File: src/rtl/axil_cfg_pkg.sv
// rtl/axil_cfg_pkg.sv - shared types and defaults for the AXI4-Lite config sequencer; verify states exist only with AXIL_CFG_WR_VERIFY_EN
package axil_cfg_pkg;

   localparam int DEF_ADDR_WIDTH = 4;
   localparam int DEF_DATA_WIDTH = 32;
   localparam int DEF_STRB_WIDTH = DEF_DATA_WIDTH / 8;

   typedef enum logic [2:0] {
      IDLE,
      WR_REQ,
      WR_RESP,
      RD_REQ,
      RD_DATA,
`ifdef AXIL_CFG_WR_VERIFY_EN
      VERIFY_REQ,
      VERIFY_DATA,
`endif
      RSP
   } seq_state_t;

   typedef struct packed {
      logic                      write;
      logic [DEF_ADDR_WIDTH-1:0] addr;
      logic [DEF_DATA_WIDTH-1:0] wdata;
      logic [DEF_STRB_WIDTH-1:0] wstrb;
   } cmd_t;

endpackage

File: src/rtl/axil_cfg_strb_cmp.sv
// rtl/axil_cfg_strb_cmp.sv - combinational byte-masked compare of readback data against written data
module axil_cfg_strb_cmp #(
   parameter int DATA_WIDTH = 32
) (
   input  logic [DATA_WIDTH-1:0]   rdata,
   input  logic [DATA_WIDTH-1:0]   ref_data,
   input  logic [DATA_WIDTH/8-1:0] strb,
   output logic                    mismatch
);

   // flag a mismatch if any strobed byte differs; unstrobed bytes are don't-care
   always_comb begin
      mismatch = 1'b0;
      for (int i = 0; i < DATA_WIDTH/8; i++) begin
         if (strb[i] && (rdata[8*i +: 8] != ref_data[8*i +: 8])) begin
            mismatch = 1'b1;
         end
      end
   end

endmodule

File: src/rtl/axil_cfg_sequencer.sv
// rtl/axil_cfg_sequencer.sv - single-outstanding AXI4-Lite master FSM; AXIL_CFG_WR_VERIFY_EN adds write readback verify
module axil_cfg_sequencer
   import axil_cfg_pkg::*;
#(
   parameter int ADDR_WIDTH = DEF_ADDR_WIDTH,
   parameter int DATA_WIDTH = DEF_DATA_WIDTH
) (
   input  logic                    ACLK,
   input  logic                    ARESETn,
   input  logic                    cmd_valid,
   output logic                    cmd_ready,
   input  logic                    cmd_write,
   input  logic [ADDR_WIDTH-1:0]   cmd_addr,
   input  logic [DATA_WIDTH-1:0]   cmd_wdata,
   input  logic [DATA_WIDTH/8-1:0] cmd_wstrb,
   output logic                    rsp_valid,
   input  logic                    rsp_ready,
   output logic [DATA_WIDTH-1:0]   rsp_rdata,
   output logic                    rsp_mismatch,
   output logic [ADDR_WIDTH-1:0]   AWADDR,
   output logic                    AWVALID,
   input  logic                    AWREADY,
   output logic [DATA_WIDTH-1:0]   WDATA,
   output logic [DATA_WIDTH/8-1:0] WSTRB,
   output logic                    WVALID,
   input  logic                    WREADY,
   input  logic                    BVALID,
   output logic                    BREADY,
   output logic [ADDR_WIDTH-1:0]   ARADDR,
   output logic                    ARVALID,
   input  logic                    ARREADY,
   input  logic [DATA_WIDTH-1:0]   RDATA,
   input  logic                    RVALID,
   output logic                    RREADY
);

   seq_state_t state;
   logic       aw_done;
   logic       w_done;
   logic       aw_hs;
   logic       w_hs;

   assign aw_hs = AWVALID & AWREADY;
   assign w_hs  = WVALID & WREADY;

`ifdef AXIL_CFG_WR_VERIFY_EN
   logic verify_mismatch;

   // AWADDR/WDATA/WSTRB are held after the write, so they double as the latched command
   axil_cfg_strb_cmp #(
      .DATA_WIDTH (DATA_WIDTH)
   ) u_strb_cmp (
      .rdata    (RDATA),
      .ref_data (WDATA),
      .strb     (WSTRB),
      .mismatch (verify_mismatch)
   );
`else
   assign rsp_mismatch = 1'b0;
`endif

   // command sequencing FSM; every output is registered so no valid depends on a ready
   always_ff @(posedge ACLK or negedge ARESETn) begin
      if (!ARESETn) begin
         state     <= IDLE;
         cmd_ready <= 1'b0;
         rsp_valid <= 1'b0;
         rsp_rdata <= '0;
         AWADDR    <= '0;
         AWVALID   <= 1'b0;
         WDATA     <= '0;
         WSTRB     <= '0;
         WVALID    <= 1'b0;
         BREADY    <= 1'b0;
         ARADDR    <= '0;
         ARVALID   <= 1'b0;
         RREADY    <= 1'b0;
         aw_done   <= 1'b0;
         w_done    <= 1'b0;
`ifdef AXIL_CFG_WR_VERIFY_EN
         rsp_mismatch <= 1'b0;
`endif
      end else begin
         case (state)
            IDLE: begin
               cmd_ready <= 1'b1;
               if (cmd_valid && cmd_ready) begin
                  cmd_ready <= 1'b0;
                  if (cmd_write) begin
                     AWADDR  <= cmd_addr;
                     WDATA   <= cmd_wdata;
                     WSTRB   <= cmd_wstrb;
                     AWVALID <= 1'b1;
                     WVALID  <= 1'b1;
                     aw_done <= 1'b0;
                     w_done  <= 1'b0;
                     state   <= WR_REQ;
                  end else begin
                     ARADDR  <= cmd_addr;
                     ARVALID <= 1'b1;
                     state   <= RD_REQ;
                  end
               end
            end
            WR_REQ: begin
               if (aw_hs) begin
                  AWVALID <= 1'b0;
                  aw_done <= 1'b1;
               end
               if (w_hs) begin
                  WVALID <= 1'b0;
                  w_done <= 1'b1;
               end
               if ((aw_done || aw_hs) && (w_done || w_hs)) begin
                  BREADY <= 1'b1;
                  state  <= WR_RESP;
               end
            end
            WR_RESP: begin
               if (BVALID && BREADY) begin
                  BREADY <= 1'b0;
`ifdef AXIL_CFG_WR_VERIFY_EN
                  ARADDR  <= AWADDR;
                  ARVALID <= 1'b1;
                  state   <= VERIFY_REQ;
`else
                  rsp_rdata <= '0;
                  rsp_valid <= 1'b1;
                  state     <= RSP;
`endif
               end
            end
            RD_REQ: begin
               if (ARVALID && ARREADY) begin
                  ARVALID <= 1'b0;
                  RREADY  <= 1'b1;
                  state   <= RD_DATA;
               end
            end
            RD_DATA: begin
               if (RVALID && RREADY) begin
                  rsp_rdata <= RDATA;
                  RREADY    <= 1'b0;
                  rsp_valid <= 1'b1;
                  state     <= RSP;
               end
            end
`ifdef AXIL_CFG_WR_VERIFY_EN
            VERIFY_REQ: begin
               if (ARVALID && ARREADY) begin
                  ARVALID <= 1'b0;
                  RREADY  <= 1'b1;
                  state   <= VERIFY_DATA;
               end
            end
            VERIFY_DATA: begin
               if (RVALID && RREADY) begin
                  rsp_rdata    <= RDATA;
                  rsp_mismatch <= verify_mismatch;
                  RREADY       <= 1'b0;
                  rsp_valid    <= 1'b1;
                  state        <= RSP;
               end
            end
`endif
            RSP: begin
               if (rsp_ready) begin
                  rsp_valid <= 1'b0;
                  cmd_ready <= 1'b1;
`ifdef AXIL_CFG_WR_VERIFY_EN
                  rsp_mismatch <= 1'b0;
`endif
                  state     <= IDLE;
               end
            end
            default: state <= IDLE;
         endcase
      end
   end

endmodule

File: config.mk
export PLATFORM = asap7
export DESIGN_NAME = axil_cfg_sequencer
export DESIGN_NICKNAME = d
export VERILOG_FILES = /design/src/rtl/axil_cfg_pkg.sv /design/src/rtl/axil_cfg_strb_cmp.sv /design/src/rtl/axil_cfg_sequencer.sv
export SDC_FILE = /design/constraint.sdc
export NUM_CORES = 1
export LEC_CHECK = 0
export BUFFER_PORTS_ARGS = -buffer_cell BUFx2_ASAP7_75t_R
export CAP_MARGIN = 40
export CORE_ASPECT_RATIO = 2
export CORE_MARGIN = 1.2
export CORE_UTILIZATION = 51
export CORNER = TC
export DETAILED_ROUTE_END_ITERATION = 10
export PLACE_DENSITY = 0.81
export SYNTH_ARGS = -nofsm -noshare
export SYNTH_HDL_FRONTEND = slang
export SYNTH_SLANG_ARGS = --single-unit
File: constraint.sdc
# times in ps, capacitances in fF
create_clock -name ACLK -period 290 [get_ports ACLK]
set_clock_uncertainty 15 [all_clocks]
set_input_delay 72.5 -clock ACLK [delete_from_list [all_inputs] [get_ports ACLK]]
set_output_delay 72.5 -clock ACLK [all_outputs]
set_load 2 [all_outputs]
==> reports/results.tsv, run 1 <==
metric	value	unit
status	finished, final reports clean	
worst_setup_path_start_kind	flip-flop	
holdWs	8.75	ps
fill_cells	633	
crit_slowest_cell	DFFASRHQNx1	
p_per_area	23300	nW/um^2
reg2reg_from	state[2]$_DFFE_PN0P_	
grt.busiest_layer	M3	
die_h	17.8	um
vias_per_cell	5.78	
insertion_delay	65	ps
placementRows	56	
core-area	115	um^2
async_reset_ff_share	100	%
port_buffers	164	
critical_path_required	323	ps
max_slew_margin	65.9	%
use_m2	17.1	%
ioPinCount	166	
cp_cell_sequence	BUFx6f -> INVx3 -> AND4x1 -> OA21x2 -> AND2x6 -> AND3x1 -> AO21x2	
fin_nets	754	
p_leak	54.6	nW
drv_slew	0	
finalCriticalPeriod	280	ps
end_kind	flip-flop	
grt_start_max_net_pins	34	
gp_congestion	0.562	
avgRoutedWirePerCell	1.78	um
crit_fanout	16	
ys.flop_type	DFFASRHQNx1	
drt.antenna.violating_nets	0	
synth_top_area_share	55.1	%
synth_adder_area_share	0	%
rsz0062_at_grt	no	
synth_compound_area_share	16.2	%
crit_start	state[2]$_DFFE_PN0P_	
multi_input_area	20.2	um^2
hp-class	input port to flip-flop	
yosys_warnings	1	
grt_overflow	0	
synth-seq-cells	88	
start_util	52.5	%
area_growth	32.8	%
critPathArrivalTime	313	ps
synth_comb_area_leader	simple AND/OR/NAND/NOR gates	
m3_usage	20.1	%
synthXorXnorAreaFrac	0	%
seq_area_frac_synth	55.1	%
syn_area_per_cell	0.145	um^2
cts_root_buffer	BUFx4	
ctsLongestPathBuffers	2	
drtIter0Drc	96	
h-tree-depth	3	
regArea	33.4	um^2
cts_setup_buffers	0	
ir_drop	5.41	mV
synth_area_leaders	DFFASRHQNx1 (55%), AO21x1 (7.1%), INVx1 (6.5%)	
worstHoldStart	cmd_wdata[2]	
critical_path_buf_inv_count	2	
finalHoldViolCount	0	
use_m4	3.28	%
yosysTopAreaCell	DFFASRHQNx1	
setup_violations	0	
cts_buffers	9	
synthSimpleGateAreaFrac	16.8	%
synth.distinct_cells	32	
cts_tree	built	
fmax	3570	MHz
drt_wl_total	1410	um
clk_pin_slew	29	ps
cts_sinks	88	
syn_inst	417	
crit_family	simple AND/OR/NAND/NOR gates	
diodes	0	
path_class	flip-flop to flip-flop	
setup_tns	0	ps
drcViolationCount	0	
grt_pass1_wl	2170	um
die_w	10.1	um
grt_pass1_vias	4471	
tightest_slew	109	ps
via_count	4564	
cp_slowest_stage_delay	64	ps
drive_gt1_share	38.6	%
dieArea	180	um^2
dp.final_hpwl	1120	um
syn_area	60.5	um^2
fin_crit_sh	96.6	%
grt_usage	9.44	%
drv_cap	0	
first_pass_iters	3	
-- cell usage in the layout (no fill, tap or decap), drive strengths merged --
master and count:
AND2 6, AND3 34, AND4 2, AND5 2
AO21 80, AOI21 4, BUF 189, DFFASRHQN 88
INV 101, NAND2 11, NOR2 42, OA21 13
OA211 2, OAI21 3, OR2 2, OR3 6
OR4 1, OR5 2, TIEHI 88, TIELO 1
-- cells in the mapped netlist, types with 2 or more instances --
master	count
AND2x2	3
AND2x4	2
AND3x1	33
AND4x1	2
AND5x2	2
AO21x1	49
AO21x2	31
AOI21x1	4
BUFx12f	4
BUFx2	9
BUFx3	6
BUFx4f	3
DFFASRHQNx1	88
INVx1	90
INVx2	2
INVx3	2
NAND2x1	10
NOR2x1	42
OA211x2	2
OA21x2	13
OAI21x1	3
OR2x2	2
OR3x1	5
OR5x1	2
-- what timing repair did --
item | in CTS | in global routing
hold endpoints to repair | 6 | 0
setup endpoints to repair | 0 | 36
gates resized for setup | 0 | 5
hold buffers | 1 | 0
-- cells by family (layout without fill, tap and decap cells) --
kind of cell,Yosys count,in the layout
AOI/OAI and AO/OA,102,102
DFF,88,88
buffers and inverters,118,290
other,2,89
and+or+nand+nor,107,108
-- area by class of cell --
class	count	area share, %
clock buffers	10	1.23
clock inverters	6	0.671
inverters	95	5.35
multi-input cells	210	25.1
flip-flops and latches	88	41.5
well taps	112	4.06
tie cells	89	4.84
repair buffers	179	17.2
-- power breakdown --
part	switching [mW]	internal [mW]	leakage, nW
clock network	0.128	0.0705	1.78
logic	0.492	0.475	38.1
registers	0.109	0.599	14.7
total	0.729	1.14	54.6
-- metrics by stage --
stage / utilization (%) / std cells / power [mW] / instance area (um^2) / setup WS (ps)
2_1_floorplan: - / 504 / 1.41 / 64.3 / 16.9
3_3_place_gp: 68.2 / 771 / 1.66 / 78.5 / 10.9
3_5_place_dp: 68.2 / 771 / 1.68 / 78.5 / 6.15
4_1_cts: 69.6 / 788 / 1.87 / 80.1 / 0.220
5_1_grt: 69.8 / 789 / 1.95 / 80.4 / 4.59
6_report: 69.8 / 789 / 1.87 / 80.4 / 9.90
-- registers in the layout (all words and copies together), names as in the netlist --
signal / cells
cmd_ready: 1
ARADDR: 4
WDATA: 32
rsp_valid: 1
RREADY: 1
WVALID: 1
state: 3
rsp_rdata: 32
aw_done: 1
ARVALID: 1
AWVALID: 1
BREADY: 1
AWADDR: 4
WSTRB: 4
w_done: 1
-- per-layer routing --
layer	share of wire (%)	routed length (um)	vias to the layer above
M1	-	-	1718
M2	29	406	2408
M3	52	727	327
M4	10	146	111
M5	9.0	127	0
M6	0	0	0
M7	0	0	-
-- worst paths after layout --
check                                                 to  slack [ps]  depth (start not counted)
worst max-delay path            rsp_rdata[9]$_DFFE_PN0P_          10                          7
worst min register to register        w_done$_DFFE_PN0P_          44                          1
worst max register to register  rsp_rdata[9]$_DFFE_PN0P_          10                          7
max in group asynchronous          WDATA[17]$_DFFE_PN0P_         156                          3
worst min-delay path                WDATA[2]$_DFFE_PN0P_           9                          2
min in group asynchronous          WDATA[15]$_DFFE_PN0P_          10                          2
Power figures use the tool's default switching activity.
==> run 2, diff against run 1 <==
--- a/config.mk
+++ b/config.mk
@@ -6,12 +6,13 @@
 export NUM_CORES = 1
 export LEC_CHECK = 0
+export ABC_AREA = 1
 export BUFFER_PORTS_ARGS = -buffer_cell BUFx2_ASAP7_75t_R
 export CAP_MARGIN = 40
 export CORE_ASPECT_RATIO = 2
 export CORE_MARGIN = 1.2
-export CORE_UTILIZATION = 51
+export CORE_UTILIZATION = 52
 export CORNER = TC
 export DETAILED_ROUTE_END_ITERATION = 10
-export PLACE_DENSITY = 0.81
+export PLACE_DENSITY = 0.82
 export SYNTH_ARGS = -nofsm -noshare
 export SYNTH_HDL_FRONTEND = slang
--- a/constraint.sdc
+++ b/constraint.sdc
@@ -4,3 +4,3 @@
 set_input_delay 72.5 -clock ACLK [delete_from_list [all_inputs] [get_ports ACLK]]
 set_output_delay 72.5 -clock ACLK [all_outputs]
-set_load 2 [all_outputs]
+set_load 1 [all_outputs]
==> reports/results.tsv, run 2 <==
metric	value	unit	change
dp.final_hpwl	1170	um	+5.2%
area_growth	35.8	%	
cp_cell_sequence	BUFx3 -> NAND2x2 -> NOR2x2 -> NAND2x2 -> OAI21x1 -> AO21x2 -> BUFx3 -> BUFx12f -> OAI21x1		
via_count	4928		+8.0%
violations	setup timing		
drcViolationCount	0		unchanged
yosysMostFrequentCell	INVx1		
crit_fanout	8		-8
synth_comb_area_leader	compound AO/OA/AOI/OAI gates		
critical_path_required	322	ps	about the same
cp_slowest_stage_delay	72	ps	+8 ps
cts_tree	built		
grt_pass1_wl	2310	um	+6.2%
seq_area_frac_synth	50.7	%	-4.5 points
vias_per_cell	5.70		-1.5%
grt_usage	9.35	%	-0.090 points
fmax	3430	MHz	-3.8%
synth_compound_area_share	20.8	%	+4.6 points
rsz0062_at_grt	yes		
fin_crit_sh	100	%	+3.8 points
finalHoldViolCount	0		unchanged
die_h	18.3	um	+2.9%
status	finished, violations left		
place_ws	-3.35	ps	-9.50 ps
ys.flop_type	DFFASRHQNx1		
fin_nets	826		+9.5%
syn_area	65.9	um^2	+8.9%
fin_ws	-1.21	ps	-11.1 ps
hp-class	input port to asynchronous set/reset pin		
setup_tns	-3.07	ps	-3.07 ps
syn_area_per_cell	0.141	um^2	-2.6%
crit_slowest_cell	DFFASRHQNx1		
p_seq_share	33.7	%	-4.1 points
ctsLongestPathBuffers	2		unchanged
cts_root_buffer	BUFx4		
synth_area_leaders	DFFASRHQNx1 (51%), OAI21x1 (13%), NOR2x1 (7.3%)		
async_reset_ff_share	100	%	unchanged
drv_cap	0		unchanged
ir_drop	5.89	mV	+8.8%
tightest_slew	220	ps	+111 ps
synthSimpleGateAreaFrac	18.0	%	+1.2 points
clkPwrFrac	10.9	%	+0.3 points
final_common_cell	BUFx2		
p_per_area	22300	nW/um^2	-4.2%
grt_pass1_vias	4775		+6.8%
placementRows	58		+3.6%
drt_wl_total	1470	um	+4.5%
power	2.00	mW	+6.7%
grt_start_max_net_pins	89		+160%
yosys_warnings	1		unchanged
grt_overflow	0		unchanged
clk_pin_slew	28	ps	about the same
avgRoutedWirePerCell	1.70	um	-4.6%
detailed_place.area	85.4	um^2	+8.7%
p_leak	62.7	nW	+15%
worst_setup_path_start_kind	flip-flop		
multi_input_area	25.6	um^2	+27%
synth_top_area_share	50.7	%	-4.5 points
cts_buffers	9		unchanged
synthXorXnorAreaFrac	0	%	unchanged
drv_slew	0		unchanged
insertion_delay	65	ps	about the same
core-area	123	um^2	+7.2%
fill_cells	646		+2.1%
layout_common_cells	BUFx2 (163), INVx1 (96), DFFASRHQNx1 (88), TIEHIx1 (88), OAI21x1 (74)		
die_w	10.4	um	+2.5%
power_switching	0.831	mW	+14%
p_sw_share	41.6	%	+2.7 points
synth_adder_area_share	0	%	unchanged
ys_top_cells_by_count	INVx1 (96), DFFASRHQNx1 (88), OAI21x1 (74), NOR2x1 (55)		
finalCriticalPeriod	291	ps	+11.1 ps
drt.antenna.violating_nets	0		unchanged
final_util	72.4	%	+2.7 points
fin_cells	865		+9.6%
drtIter0Drc	63		-34%
regArea	33.4	um^2	unchanged
reg2reg_depth	9		+2
path_class	flip-flop to flip-flop		
first_pass_iters	4		+1
end_kind	flip-flop		
cts_sinks	88		unchanged
yosysTopAreaCell	DFFASRHQNx1		
power_report.internal_total	1.17	mW	+2.0%
p_comb_share	55.4	%	+3.8 points
dieArea	190	um^2	+5.5%
synth.distinct_cells	24		-25%
placed_cells	834		+8.2%
ioPinCount	166		unchanged
largestRegisters	WDATA: 32 flops, rsp_rdata: 32 flops		
port_buffers	164		unchanged
max_slew_margin	31.3	%	-35 points
start_util	53.3	%	+0.80 points
synth-seq-cells	88		unchanged
gp_congestion	0.541		-3.9%
diodes	0		unchanged
holdWs	1.46	ps	-7.30 ps
critPathArrivalTime	324	ps	+10 ps
drive_gt1_share	31.1	%	-7.4 points
fin_area	89.4	um^2	+11%
setup_violations	4		+4
h-tree-depth	3		unchanged
syn_inst	466		+12%
[run 2: kinds of logic (layout without fill, tap and decap cells)]
family / after synthesis / after routing
buf+inv: 122 / 318
compound gates: 129 / 129
simple gates: 125 / 125
flops: 88 / 88
other cells: 2 / 89
[run 2: critical path: cells and delay by family, from the launching register on]
kind                   cells  cell delay [ps]
AOI/OAI and AO/OA          3               64
DFF                        1               72
and+or+nand+nor            3               46
buffers and inverters      3               70
[run 2: metal layers]
metal	global-route usage (%)	wire length [um]	share of wire [%]	up-vias
M4	2.64	118	8.0	117
M3	20.5	794	54	317
M6	0	0	0	0
M2	17.0	434	30	2603
M5	5.40	124	8.4	0
M7	0	0	0	-
M1	-	-	-	1891
[run 2: cell type report]
type | instances | share of cell area, %
Tap cell | 116 | 3.78
Multi-Input combinational cell | 254 | 28.7
Clock buffer | 10 | 1.26
Tie cell | 89 | 4.35
Inverter | 97 | 4.76
Clock inverter | 6 | 1.14
Timing Repair Buffer | 205 | 18.7
Sequential cell | 88 | 37.3
[run 2: path summary, 6_finish.rpt]
path | startpoint | to | slack (ps)
setup / recovery | state[1]$_DFFE_PN0P_ | rsp_rdata[19]$_DFFE_PN0P_ | -1
hold / removal | ARESETn | rsp_rdata[18]$_DFFE_PN0P_ | 1
setup reg to reg | state[1]$_DFFE_PN0P_ | rsp_rdata[19]$_DFFE_PN0P_ | -1
hold reg to reg | RREADY$_DFFE_PN0P_ | RREADY$_DFFE_PN0P_ | 41
max in group asynchronous | ARESETn | cmd_ready$_DFFE_PN0P_ | 180
min in group ACLK | cmd_wdata[13] | WDATA[13]$_DFFE_PN0P_ | 7
[run 2: repair_timing]
action / 4_1_cts / 5_1_grt
setup endpoints to repair: 32 / 68
hold buffers: 0 / 0
pin swaps: 0 / 1
setup buffers: 2 / 10
gates cloned: 0 / 3
gates resized for setup: 0 / 12
[run 2: power by group through the flow]
| stage | Sequential (mW) | Combinational (mW) | Clock (mW) |
|---|---|---|---|
| after CTS | 0.676 | 1.04 | 0.221 |
| after global placement | 0.685 | 1.02 | 0 |
| after global routing | 0.684 | 1.16 | 0.231 |
| final | 0.674 | 1.11 | 0.218 |
| after detailed placement | 0.689 | 1.03 | 0 |
| after floorplan | 0.673 | 0.748 | 0 |
